## config.mk

```make
export PLATFORM = ihp-sg13g2
export DESIGN_NAME = uart_rx_fifo
export DESIGN_NICKNAME = d
export VERILOG_FILES = /design/src/rtl/uart_rx_fifo.sv
export SDC_FILE = /design/constraint.sdc
export NUM_CORES = 1
export LEC_CHECK = 0
export ABC_AREA = 1
export BUFFER_PORTS_ARGS = -buffer_cell sg13g2_buf_2
export CAP_MARGIN = 20
export CORE_UTILIZATION = 26
export DETAILED_ROUTE_END_ITERATION = 16
export GPL_TIMING_DRIVEN = 0
export SYNTH_ARGS = -nofsm -noshare
export SYNTH_HDL_FRONTEND = slang
export SYNTH_SLANG_ARGS = --single-unit
```

## constraint.sdc

```tcl
create_clock -name clk -period 1.45 [get_ports clk]
set_input_delay 0.3625 -clock clk [delete_from_list [all_inputs] [get_ports clk]]
set_output_delay 0.3625 -clock clk [all_outputs]
set_load 0.01 [all_outputs]
```

## src/rtl/uart_rx_fifo.sv

```systemverilog
// Receive FIFO behind a UART receiver: captures one byte per rxDone rising edge, first-word-fall-through read side.
// Define UART_RX_FIFO_DROP_ERR_EN to discard framing-errored bytes instead of storing them with an error tag.
module uart_rx_fifo #(
  parameter int DEPTH = 16,
  parameter int AW    = $clog2(DEPTH)
) (
  input  logic          clk,
  input  logic          rst_n,
  input  logic          rxDone,
  input  logic          rxErr,
  input  logic [7:0]    rxByte,
  output logic          outValid,
  input  logic          outReady,
  output logic [7:0]    outByte,
  output logic          outErr,
  output logic [AW:0]   level,
  output logic          full,
  output logic          empty,
  output logic          overflow,
  input  logic          ovfClear
);

`ifdef UART_RX_FIFO_DROP_ERR_EN
  localparam int EW = 8;
`else
  localparam int EW = 9;
`endif

  localparam logic [AW:0] FullLevel = (AW+1)'(DEPTH);

  logic [EW-1:0] mem [0:DEPTH-1];
  logic [EW-1:0] entryIn;
  logic [EW-1:0] headEntry;
  logic [AW-1:0] head;
  logic [AW-1:0] tail;
  logic          rxDonePrev;
  logic          rxRise;
  logic          wrReq;
  logic          pop;
  logic          doWrite;
  logic          ovfEvent;

  assign rxRise = rxDone && !rxDonePrev;

`ifdef UART_RX_FIFO_DROP_ERR_EN
  assign wrReq   = rxRise && !rxErr;
  assign entryIn = rxByte;
`else
  assign wrReq   = rxRise;
  assign entryIn = {rxErr, rxByte};
`endif

  assign full     = (level == FullLevel);
  assign empty    = (level == '0);
  assign outValid = !empty;
  assign pop      = outValid && outReady;
  // A full FIFO still takes a byte when the consumer frees a slot in the same cycle.
  assign doWrite  = wrReq && (!full || pop);
  assign ovfEvent = wrReq && full && !pop;

  assign headEntry = mem[head];
  assign outByte   = headEntry[7:0];
`ifdef UART_RX_FIFO_DROP_ERR_EN
  assign outErr = 1'b0;
`else
  assign outErr = headEntry[8];
`endif

  // Storage is not reset; only pointers and count decide what is valid.
  always_ff @(posedge clk) begin
    if (doWrite) begin
      mem[tail] <= entryIn;
    end
  end

  // rxDonePrev resets high so a level already asserted at reset release is not taken as an edge.
  always_ff @(posedge clk or negedge rst_n) begin
    if (!rst_n) begin
      head       <= '0;
      tail       <= '0;
      level      <= '0;
      overflow   <= 1'b0;
      rxDonePrev <= 1'b1;
    end else begin
      rxDonePrev <= rxDone;
      if (doWrite) begin
        tail <= tail + AW'(1);
      end
      if (pop) begin
        head <= head + AW'(1);
      end
      case ({doWrite, pop})
        2'b10:   level <= level + (AW+1)'(1);
        2'b01:   level <= level - (AW+1)'(1);
        default: level <= level;
      endcase
      if (ovfEvent) begin
        overflow <= 1'b1;
      end else if (ovfClear) begin
        overflow <= 1'b0;
      end
    end
  end

endmodule

```

==> Word level (Yosys, flattened, before mapping) <==
Memories as Yosys holds them, arrays and structs flattened.
Cells that the tools add are included.
{ "totals": {"reg_bits": 15, "latch_bits": 0, "ram_bits": 144, "mem_bits_ro": 0, "inputBits": 14, "elab_cells": 31, "mem_count": 1} }
{ "op_classes": {"addsub": 4, "mul": 0, "n_div": 0, "magnitude_cmp": 0, "n_eq_ne": 3, "shift": 0, "n_mux": 5, "bitwise": 0, "reduce_logical": 13} }
{ "memory_table": {"columns": ["memory", "words", "word_bits", "read_ports", "rd_ports_with_merged_regs", "write_ports", "line_no", "text"], "rows": [
  ["mem", 16, 9, 1, 0, 1, "31", "logic [EW-1:0] mem [0:DEPTH-1];"]
]} }
{ "op_table": {"columns": ["operator", "count"], "rows": [
  ["$pmux W5 S2", 1],
  ["$add A4 B1 Y4 const B", 2],
  ["$add A5 B1 Y5 const B", 1],
  ["$eq A5 B5 Y1 const B", 1],
  ["$logic_and A1 B1 Y1", 5],
  ["$logic_not A5 Y1", 1],
  ["$sub A5 B1 Y5 const B", 1],
  ["$logic_not A1 Y1", 4],
  ["$mux W1", 4],
  ["$reduce_bool A2 Y1", 2],
  ["$eq A2 B1 Y1 const B", 1],
  ["$eq A2 B2 Y1 const B", 1],
  ["$logic_or A1 B1 Y1", 1]
]} }

==> Depth between registers and ports, before layout <==
Gate-level depths: netlist (run 1).
{ "depth": {"ltp_word": 7, "depth_mapped": 12} }

==> Least setup slack after synthesis (run 1) <==
OpenSTA, ideal clock, no wires.
{ "synth_timing": {"kind": "flip-flop to output port", "start": "reg head[1]", "end": "out outErr", "arrival_ps": 930, "slack_ps": 157, "stages_incl_launch_ff": 8, "n_path_buf": 2, "cell_sequence": "dfrbpq_1 inv_1 nor2_1 buf_2 buf_1 a22oi_1 a21o_1 a22oi_1"} }
{ "synth_via": {"elab_chain_len": 1} }
{ "synth_lines": {"columns": ["element", "line_no", "text"], "rows": [
  ["start: declaration", "34", "logic [AW-1:0] head;"],
  ["start signal: assignment", "90", "head <= head + AW'(1);"],
  ["$mem_v2 Z16 W9", null, null],
  ["end: declaration", "15", "output logic outErr,"]
]} }
No other way between the ends.

==> Worst setup path in the final report (run 1) <==
{ "layout_timing": {"start": "reg head[0]", "end": "out outByte[2]"} }
{ "layout_via": {"elab_chain_len": 1} }
{ "layout_lines": {"columns": ["element", "line_no", "text"], "rows": [
  ["$mem_v2 Z16 W9", null, null],
  ["end: declaration", "14", "output logic [7:0] outByte,"]
]} }
No other way between the ends.

==> results of run 1 <==
-- layout make-up --
type / count / area [um^2] / area share [%]
plain buffers: 58 / 1510 / 7.17
clock buffers: 49 / 1500 / 7.16
clock inverters: 1 / 5.44 / 0.0259
inverters: 33 / 192 / 0.915
multi-input cells: 577 / 5210 / 24.8
flip-flops and latches: 159 / 7800 / 37.1
tie cells: 144 / 1050 / 4.97
repair buffers: 227 / 3750 / 17.8
-- metrics by stage --
step | cell area, um^2 | setup slack, ns | hold slack, ns | utilization [%]
final | 21000 | -0.630 | 0.108 | 40.2
after global routing | 21000 | -0.779 | 0.0765 | 40.2
after CTS | 18800 | -0.587 | 0.0860 | 35.9
after detailed placement | 15700 | -0.946 | 0.280 | 30.0
after global placement | 15200 | -0.529 | 0.276 | 29.1
after floorplan | 14900 | 0.157 | 0.265 | -
-- cells in the mapped netlist (9+ instances only) --
cell / n
o21ai_1: 165
buf_4: 16
a21oi_1: 36
buf_1: 25
nor2_1: 22
a22oi_1: 19
buf_2: 9
dfrbpq_1: 159
nand2b_1: 53
nand2_1: 187
nand3_1: 51
buf_8: 16
inv_1: 33
-- worst register-to-register path, delay by kind of cell (launching register included) --
kind                   cells  stage delay [ns]
AO/OA/AOI/OAI              1             0.10
buffers and inverters      8             0.72
flip-flops                 1             0.19
AND/OR/NAND/NOR            7             0.45
-- sequential cells by signal, summed over array words and instances (netlist names) --
name and cells:
mem 144, level 5, head 4, tail 4, overflow 1, rxDonePrev 1
-- final timing paths --
| path | start | endpoint | slack [ns] | cells after the start |
|---|---|---|---|---|
| max in group asynchronous | rst_n | tail[2] | 0.95 | 2 |
| min in group asynchronous | rst_n | level[4] | 0.41 | 2 |
| worst max register to register | level[0] | mem[14][2] | -0.15 | 16 |
| worst min register to register | mem[4][4] | mem[4][4] | 0.28 | 2 |
| worst max-delay path | head[0] | outByte[2] | -0.63 | 10 |
| worst min-delay path | rxDone | rxDonePrev | 0.11 | 2 |
-- kinds of logic (layout without fill, tap and decap cells) --
group / Yosys count / in the layout / share of synthesized area, %
compound gates: 228 / 228 / 15.5
other cells: 1 / 144 / 0.0523
buf+inv: 99 / 368 / 7.58
flops: 159 / 159 / 56.1
simple gates: 340 / 340 / 19.8
xor+xnor: 9 / 9 / 0.941
-- power by group through the flow --
stage / sequential (mW) / combinational (mW) / clock (mW)
floorplan: 9.08 / 2.92 / 0
global placement: 9.23 / 4.52 / 0
detailed placement: 9.29 / 4.92 / 0
CTS: 9.27 / 6.36 / 4.80
global route: 9.44 / 7.97 / 5.00
finish: 9.33 / 7.49 / 4.81
-- per-layer routing --
metal	wire length [um]	global-route usage, %	vias to the layer above
Metal1	-	-	3618
Metal2	20100	17.2	3636
Metal3	16900	11.1	405
Metal4	3570	0.486	12
Metal5	123	0	-
-- timing repair --
action | 4_1_cts | 5_1_grt
resized for setup | 212 | 145
endpoints found under the setup margin | 154 | 132
setup buffers | 47 | 85
pin swaps | 26 | 41
hold buffers | 0 | 0
==> results.py, run 1 <==
metrics = {
    "yosys": {
        "synth_top_area_share_pct": 56.1,
        "syn_inst": 836,
        "synth_cell_types": 26,
        "synth.avg_cell_area_um2": 16.6,
        "synth_seq_cells": 159,
        "synth.largest_area_cell": "dfrbpq_1",
        "ys_seq_area_share_pct": 56.1,
        "yosysWarnings": 1,
        "ys_dominant_reg_cell": "dfrbpq_1",
        "synth_area_leaders": "dfrbpq_1 56%, o21ai_1 11%, nand2_1 9.8%",
        "syn_area_um2": 13900,
    },
    "global_route": {
        "grt_first_pass_wirelength_mm": 54.5,
        "overflow": 0,
        "track_usage_pct": 7.03,
        "grt_pass1_vias": 6996,
        "grt_max_degree": 17,
        "antenna_found_initial": 0,
    },
    "worst_setup_path": {
        "start_kind": "flip-flop",
        "critPathMaxStageDelay_ns": 0.20,
        "cp_data_required_time_ns": 1.09,
        "worst-path-buf-inv": 5,
        "crit_family": "compound AO/OA/AOI/OAI gates",
        "cp-end-kind": "output port",
        "critPathKind": "reg2out",
        "worstPathCellList": "buf_1 -> nor2_2 -> buf_8 -> buf_16 -> buf_16 -> a22oi_1 -> o21ai_1 -> o21ai_1 -> nand2_1 -> buf_2",
        "cp_max_fo": 6,
        "arrival_ns": 1.72,
        "crit_path_top_delay_cell": "dfrbpq_2",
    },
    "clock_network": {
        "htreeDepth": 5,
        "cts_root_buf": "buf_8",
        "cts.path.max_buffers": 3,
        "clk_pin_slew_ns": 0.03,
        "cts_tree": "done",
        "cts.sinks": 159,
        "clk_latency_ns": 0.37,
        "cts_inserted_buffers": 49,
    },
    "final_layout": {
        "area_growth_pct": 51.4,
        "fill_cells": 3076,
        "nets": 1263,
        "final_cell_mix": "165 x o21ai_1, 163 x nand2_1, 152 x dfrbpq_1",
        "drive_gt1_share_pct": 22.2,
        "mostFrequentLayoutCell": "o21ai_1",
        "final_cells": 1248,
        "diodes": 0,
    },
    "timing": {
        "rsz0062_at_grt": "yes",
        "slew_headroom_pct": 85.4,
        "period_needed_ns": 2.08,
        "fmax_mhz": 481,
        "finalHoldViolCount": 0,
        "tightest_slew_ns": 0.367,
        "setup_slack_ns": -0.630,
        "setup_viol": 128,
        "drv_slew": 0,
        "fin_skew_ns": 0.00463,
        "setup_tns_ns": -11.04,
        "fanout_violations": 1,
        "fin_crit_sh_pct": 143,
    },
    "die": {
        "nWellTaps": 0,
        "fp.dieH_um": 266,
        "coreArea_um2": 52300,
        "start_util_pct": 26.6,
        "die_w_um": 266,
        "ioPinCount": 32,
        "num_rows": 60,
        "fp.dieArea_um2": 70800,
    },
    "place": {
        "hpwl_mm": 27.1,
        "place_congestion": 0.454,
        "io_buffers": 31,
        "placed_cells": 1078,
    },
    "min_path": {
        "min_path_type": "in2reg",
    },
    "detailed_routing": {
        "wl_mm": 40.7,
        "via_count": 7671,
        "drtIter0Drc": 642,
        "wire_per_inst_um": 32.6,
        "drtPass1Iterations": 5,
        "antenna_left": 0,
        "drc": 0,
        "routed_via_density": 6.15,
    },
    "power": {
        "peakVddDrop_mv": 17.3,
        "p_int_mw": 15.5,
        "leakage_nw": 2160,
        "p_seq_share_pct": 43.1,
        "finalPower_mw": 21.6,
        "clkPwrFrac_pct": 22.2,
        "p_comb_share_pct": 34.6,
        "swShare_pct": 28.4,
        "power_density_nw_per_um2": 1030,
        "p_switching_mw": 6.14,
    },
    "status": {
        "status": "finished, violations left",
        "violations": "max-fanout violations, negative setup slack",
    },
    "flow_run": {
        "max-cap-violations": 0,
    },
}
Note: power is estimated with default switching activity, not from simulation.
==> inputs of run 2 (changes only) <==
CORE_UTILIZATION = 25   (was 26)
==> run 2 against run 1 <==
  * The run still ends with max-fanout violations, negative setup slack unresolved
  * Combinational power decreased by 0.8%
  * Sequential power is essentially flat
  * Die area is 3.5% higher
  * First-iteration DRC count decreased by 7.6%
  * Clock power barely moved
  * Wire length rose by 3.6%
  * Critical path type unchanged
  * Clock-buffer cell count stayed put
  * Global-route usage grew 0.26 points
  * Cell count is 1.5% higher
  * Cell area rose by 1.5%
==> results.py, run 2 (same netlist as run 1, synthesis figures left out) <==
metrics = {
    "final_layout": {
        "multi_input_area_um2": 5230,
        "regMostFlops": "mem",
        "final_cells": 1267,
        "final_cell_mix": "165 x o21ai_1, 157 x nand2_1, 152 x dfrbpq_1",
        "regArea_um2": 7800,
        "fill_cells": 3160,
        "largest_reg_flops": 144,
        "nets": 1282,
        "top_regs": "mem x144, level x5",
        "postLayoutCellArea_um2": 21300,
        "mostFrequentLayoutCell": "o21ai_1",
        "area_growth_pct": 53.7,
        "diodes": 0,
        "drive_gt1_share_pct": 23.8,
    },
    "flow_run": {
        "max-cap-violations": 0,
    },
    "worst_setup_path": {
        "r2r_start": "level[0]",
        "critPathKind": "reg2out",
        "critPathMaxStageDelay_ns": 0.20,
        "cp-end-kind": "output port",
        "cp-endpoint": "outByte[2]",
        "worst-path-buf-inv": 7,
        "arrival_ns": 1.72,
        "cp_max_fo": 5,
        "worstPathCellList": "buf_8 -> buf_16 -> nand2_2 -> inv_2 -> buf_8 -> buf_16 -> buf_16 -> a221oi_1 -> a21oi_1 -> o21ai_1 -> nand2_1 -> buf_2",
        "cp-startpoint": "head[0]",
        "crit_top_cell": "buf_16",
        "start_kind": "flip-flop",
        "reg2reg_depth": 18,
        "cp_data_required_time_ns": 1.09,
        "crit_cells": 12,
        "crit_family": "buffers and inverters",
        "crit_path_top_delay_cell": "dfrbpq_2",
        "rrSetupSlack_ns": -0.22,
        "r2r-end": "mem[2][3]",
    },
    "power": {
        "power_density_nw_per_um2": 1010,
        "leakage_nw": 2270,
        "clkPwrFrac_pct": 22.3,
        "swShare_pct": 28.9,
        "p_seq_share_pct": 43.3,
        "p_comb_share_pct": 34.4,
        "p_int_mw": 15.3,
        "peakVddDrop_mv": 21.7,
        "p_switching_mw": 6.25,
    },
    "die": {
        "num_rows": 61,
        "die_w_um": 271,
        "coreArea_um2": 54200,
        "fp.dieArea_um2": 73200,
        "nWellTaps": 0,
        "start_util_pct": 25.6,
        "fp.dieH_um": 271,
        "ioPinCount": 32,
    },
    "clock_network": {
        "cts_inserted_buffers": 49,
        "clk_latency_ns": 0.37,
        "clk_pin_slew_ns": 0.03,
        "htreeDepth": 5,
        "cts.sinks": 159,
        "cts.path.max_buffers": 3,
        "cts_root_buf": "buf_8",
        "postCtsHoldBufs": 0,
        "cts_tree": "done",
    },
    "timing": {
        "fmax_mhz": 480,
        "slew_headroom_pct": 80.9,
        "setup_viol": 142,
        "fin_skew_ns": 0.00497,
        "hold_ws_ns": 0.108,
        "finalHoldViolCount": 0,
        "tightest_slew_ns": 0.480,
        "setup_slack_ns": -0.632,
        "rsz0062_at_grt": "yes",
        "period_needed_ns": 2.08,
        "fanout_violations": 1,
        "fin_crit_sh_pct": 144,
        "drv_slew": 0,
    },
    "detailed_routing": {
        "via_count": 7723,
        "drtIter0Drc": 593,
        "drc": 0,
        "wl_mm": 42.1,
        "drtPass1Iterations": 5,
        "routed_via_density": 6.10,
        "wire_per_inst_um": 33.3,
        "antenna_left": 0,
    },
    "status": {
        "status": "finished, violations left",
        "violations": "max-fanout violations, negative setup slack",
    },
    "place": {
        "placed_cells": 1078,
        "io_buffers": 31,
        "postPlaceCellArea_um2": 15700,
        "hpwl_mm": 26.8,
        "place_congestion": 0.461,
    },
    "global_route": {
        "grt_pass1_vias": 7490,
        "grt_first_pass_wirelength_mm": 59.0,
        "antenna_found_initial": 0,
        "grt_max_degree": 17,
        "track_usage_pct": 7.29,
        "overflow": 0,
    },
    "min_path": {
        "min_path_type": "in2reg",
    },
}
-- run 2: cell types whose count changed in the layout (fill, tap and decap cells not counted), sizes merged --
cell,previous run,this run
buf,334,353
-- run 2: power by group through the flow --
stage | sequential [mW] | clock [mW] | combinational, mW
3_5_place_dp | 9.28 | 0 | 4.89
2_1_floorplan | 9.08 | 0 | 2.92
6_report | 9.35 | 4.82 | 7.43
3_3_place_gp | 9.23 | 0 | 4.50
4_1_cts | 9.27 | 4.80 | 6.64
5_1_grt | 9.46 | 5.03 | 7.94
-- run 2: how the worst min path moves through the flow --
stage,start,endpoint,slack (ns),cells after the start
6_report,rxDone,rxDonePrev,0.11,2
5_1_grt,rxDone,rxDonePrev,0.08,2
3_5_place_dp,mem[4][0],mem[4][0],0.28,2
4_1_cts,rxDone,rxDonePrev,0.09,2
2_1_floorplan,mem[0][7],mem[0][7],0.26,2
3_3_place_gp,mem[1][5],mem[1][5],0.28,2
-- run 2: per-layer routing --
metal | wire (um) | share of wire (%) | track usage [%] | vias to the layer above
Metal1 | - | - | - | 3648
Metal2 | 20900 | 50 | 17.5 | 3650
Metal3 | 17200 | 41 | 11.2 | 417
Metal4 | 3950 | 9.4 | 1.16 | 8
Metal5 | 65 | 0.15 | 0 | -
-- run 2: area by class of cell --
cell class / count / area share (%)
Buffer: 59 / 6.63
Clock buffer: 49 / 7.05
Clock inverter: 1 / 0.0255
Inverter: 33 / 0.919
Multi-Input combinational cell: 577 / 24.5
Sequential cell: 159 / 36.6
Tie cell: 144 / 4.90
Timing Repair Buffer: 245 / 19.4
-- run 2: what timing repair did --
action | CTS | global route
gates resized for setup | 271 | 114
setup buffers | 125 | 58
pin swaps | 27 | 34
setup endpoints to repair | 154 | 158
gates cloned | 0 | 0
-- run 2: metrics by stage --
stage / total power [mW] / setup slack, ns / setup TNS [ns] / utilization [%]
floorplan: 12.0 / 0.157 / 0 / -
global placement: 13.7 / -0.505 / -8.97 / 28.0
detailed placement: 14.2 / -0.922 / -70.14 / 28.9
CTS: 20.7 / -0.579 / -11.73 / 37.2
global route: 22.4 / -0.714 / -33.09 / 39.3
finish: 21.6 / -0.632 / -20.93 / 39.3
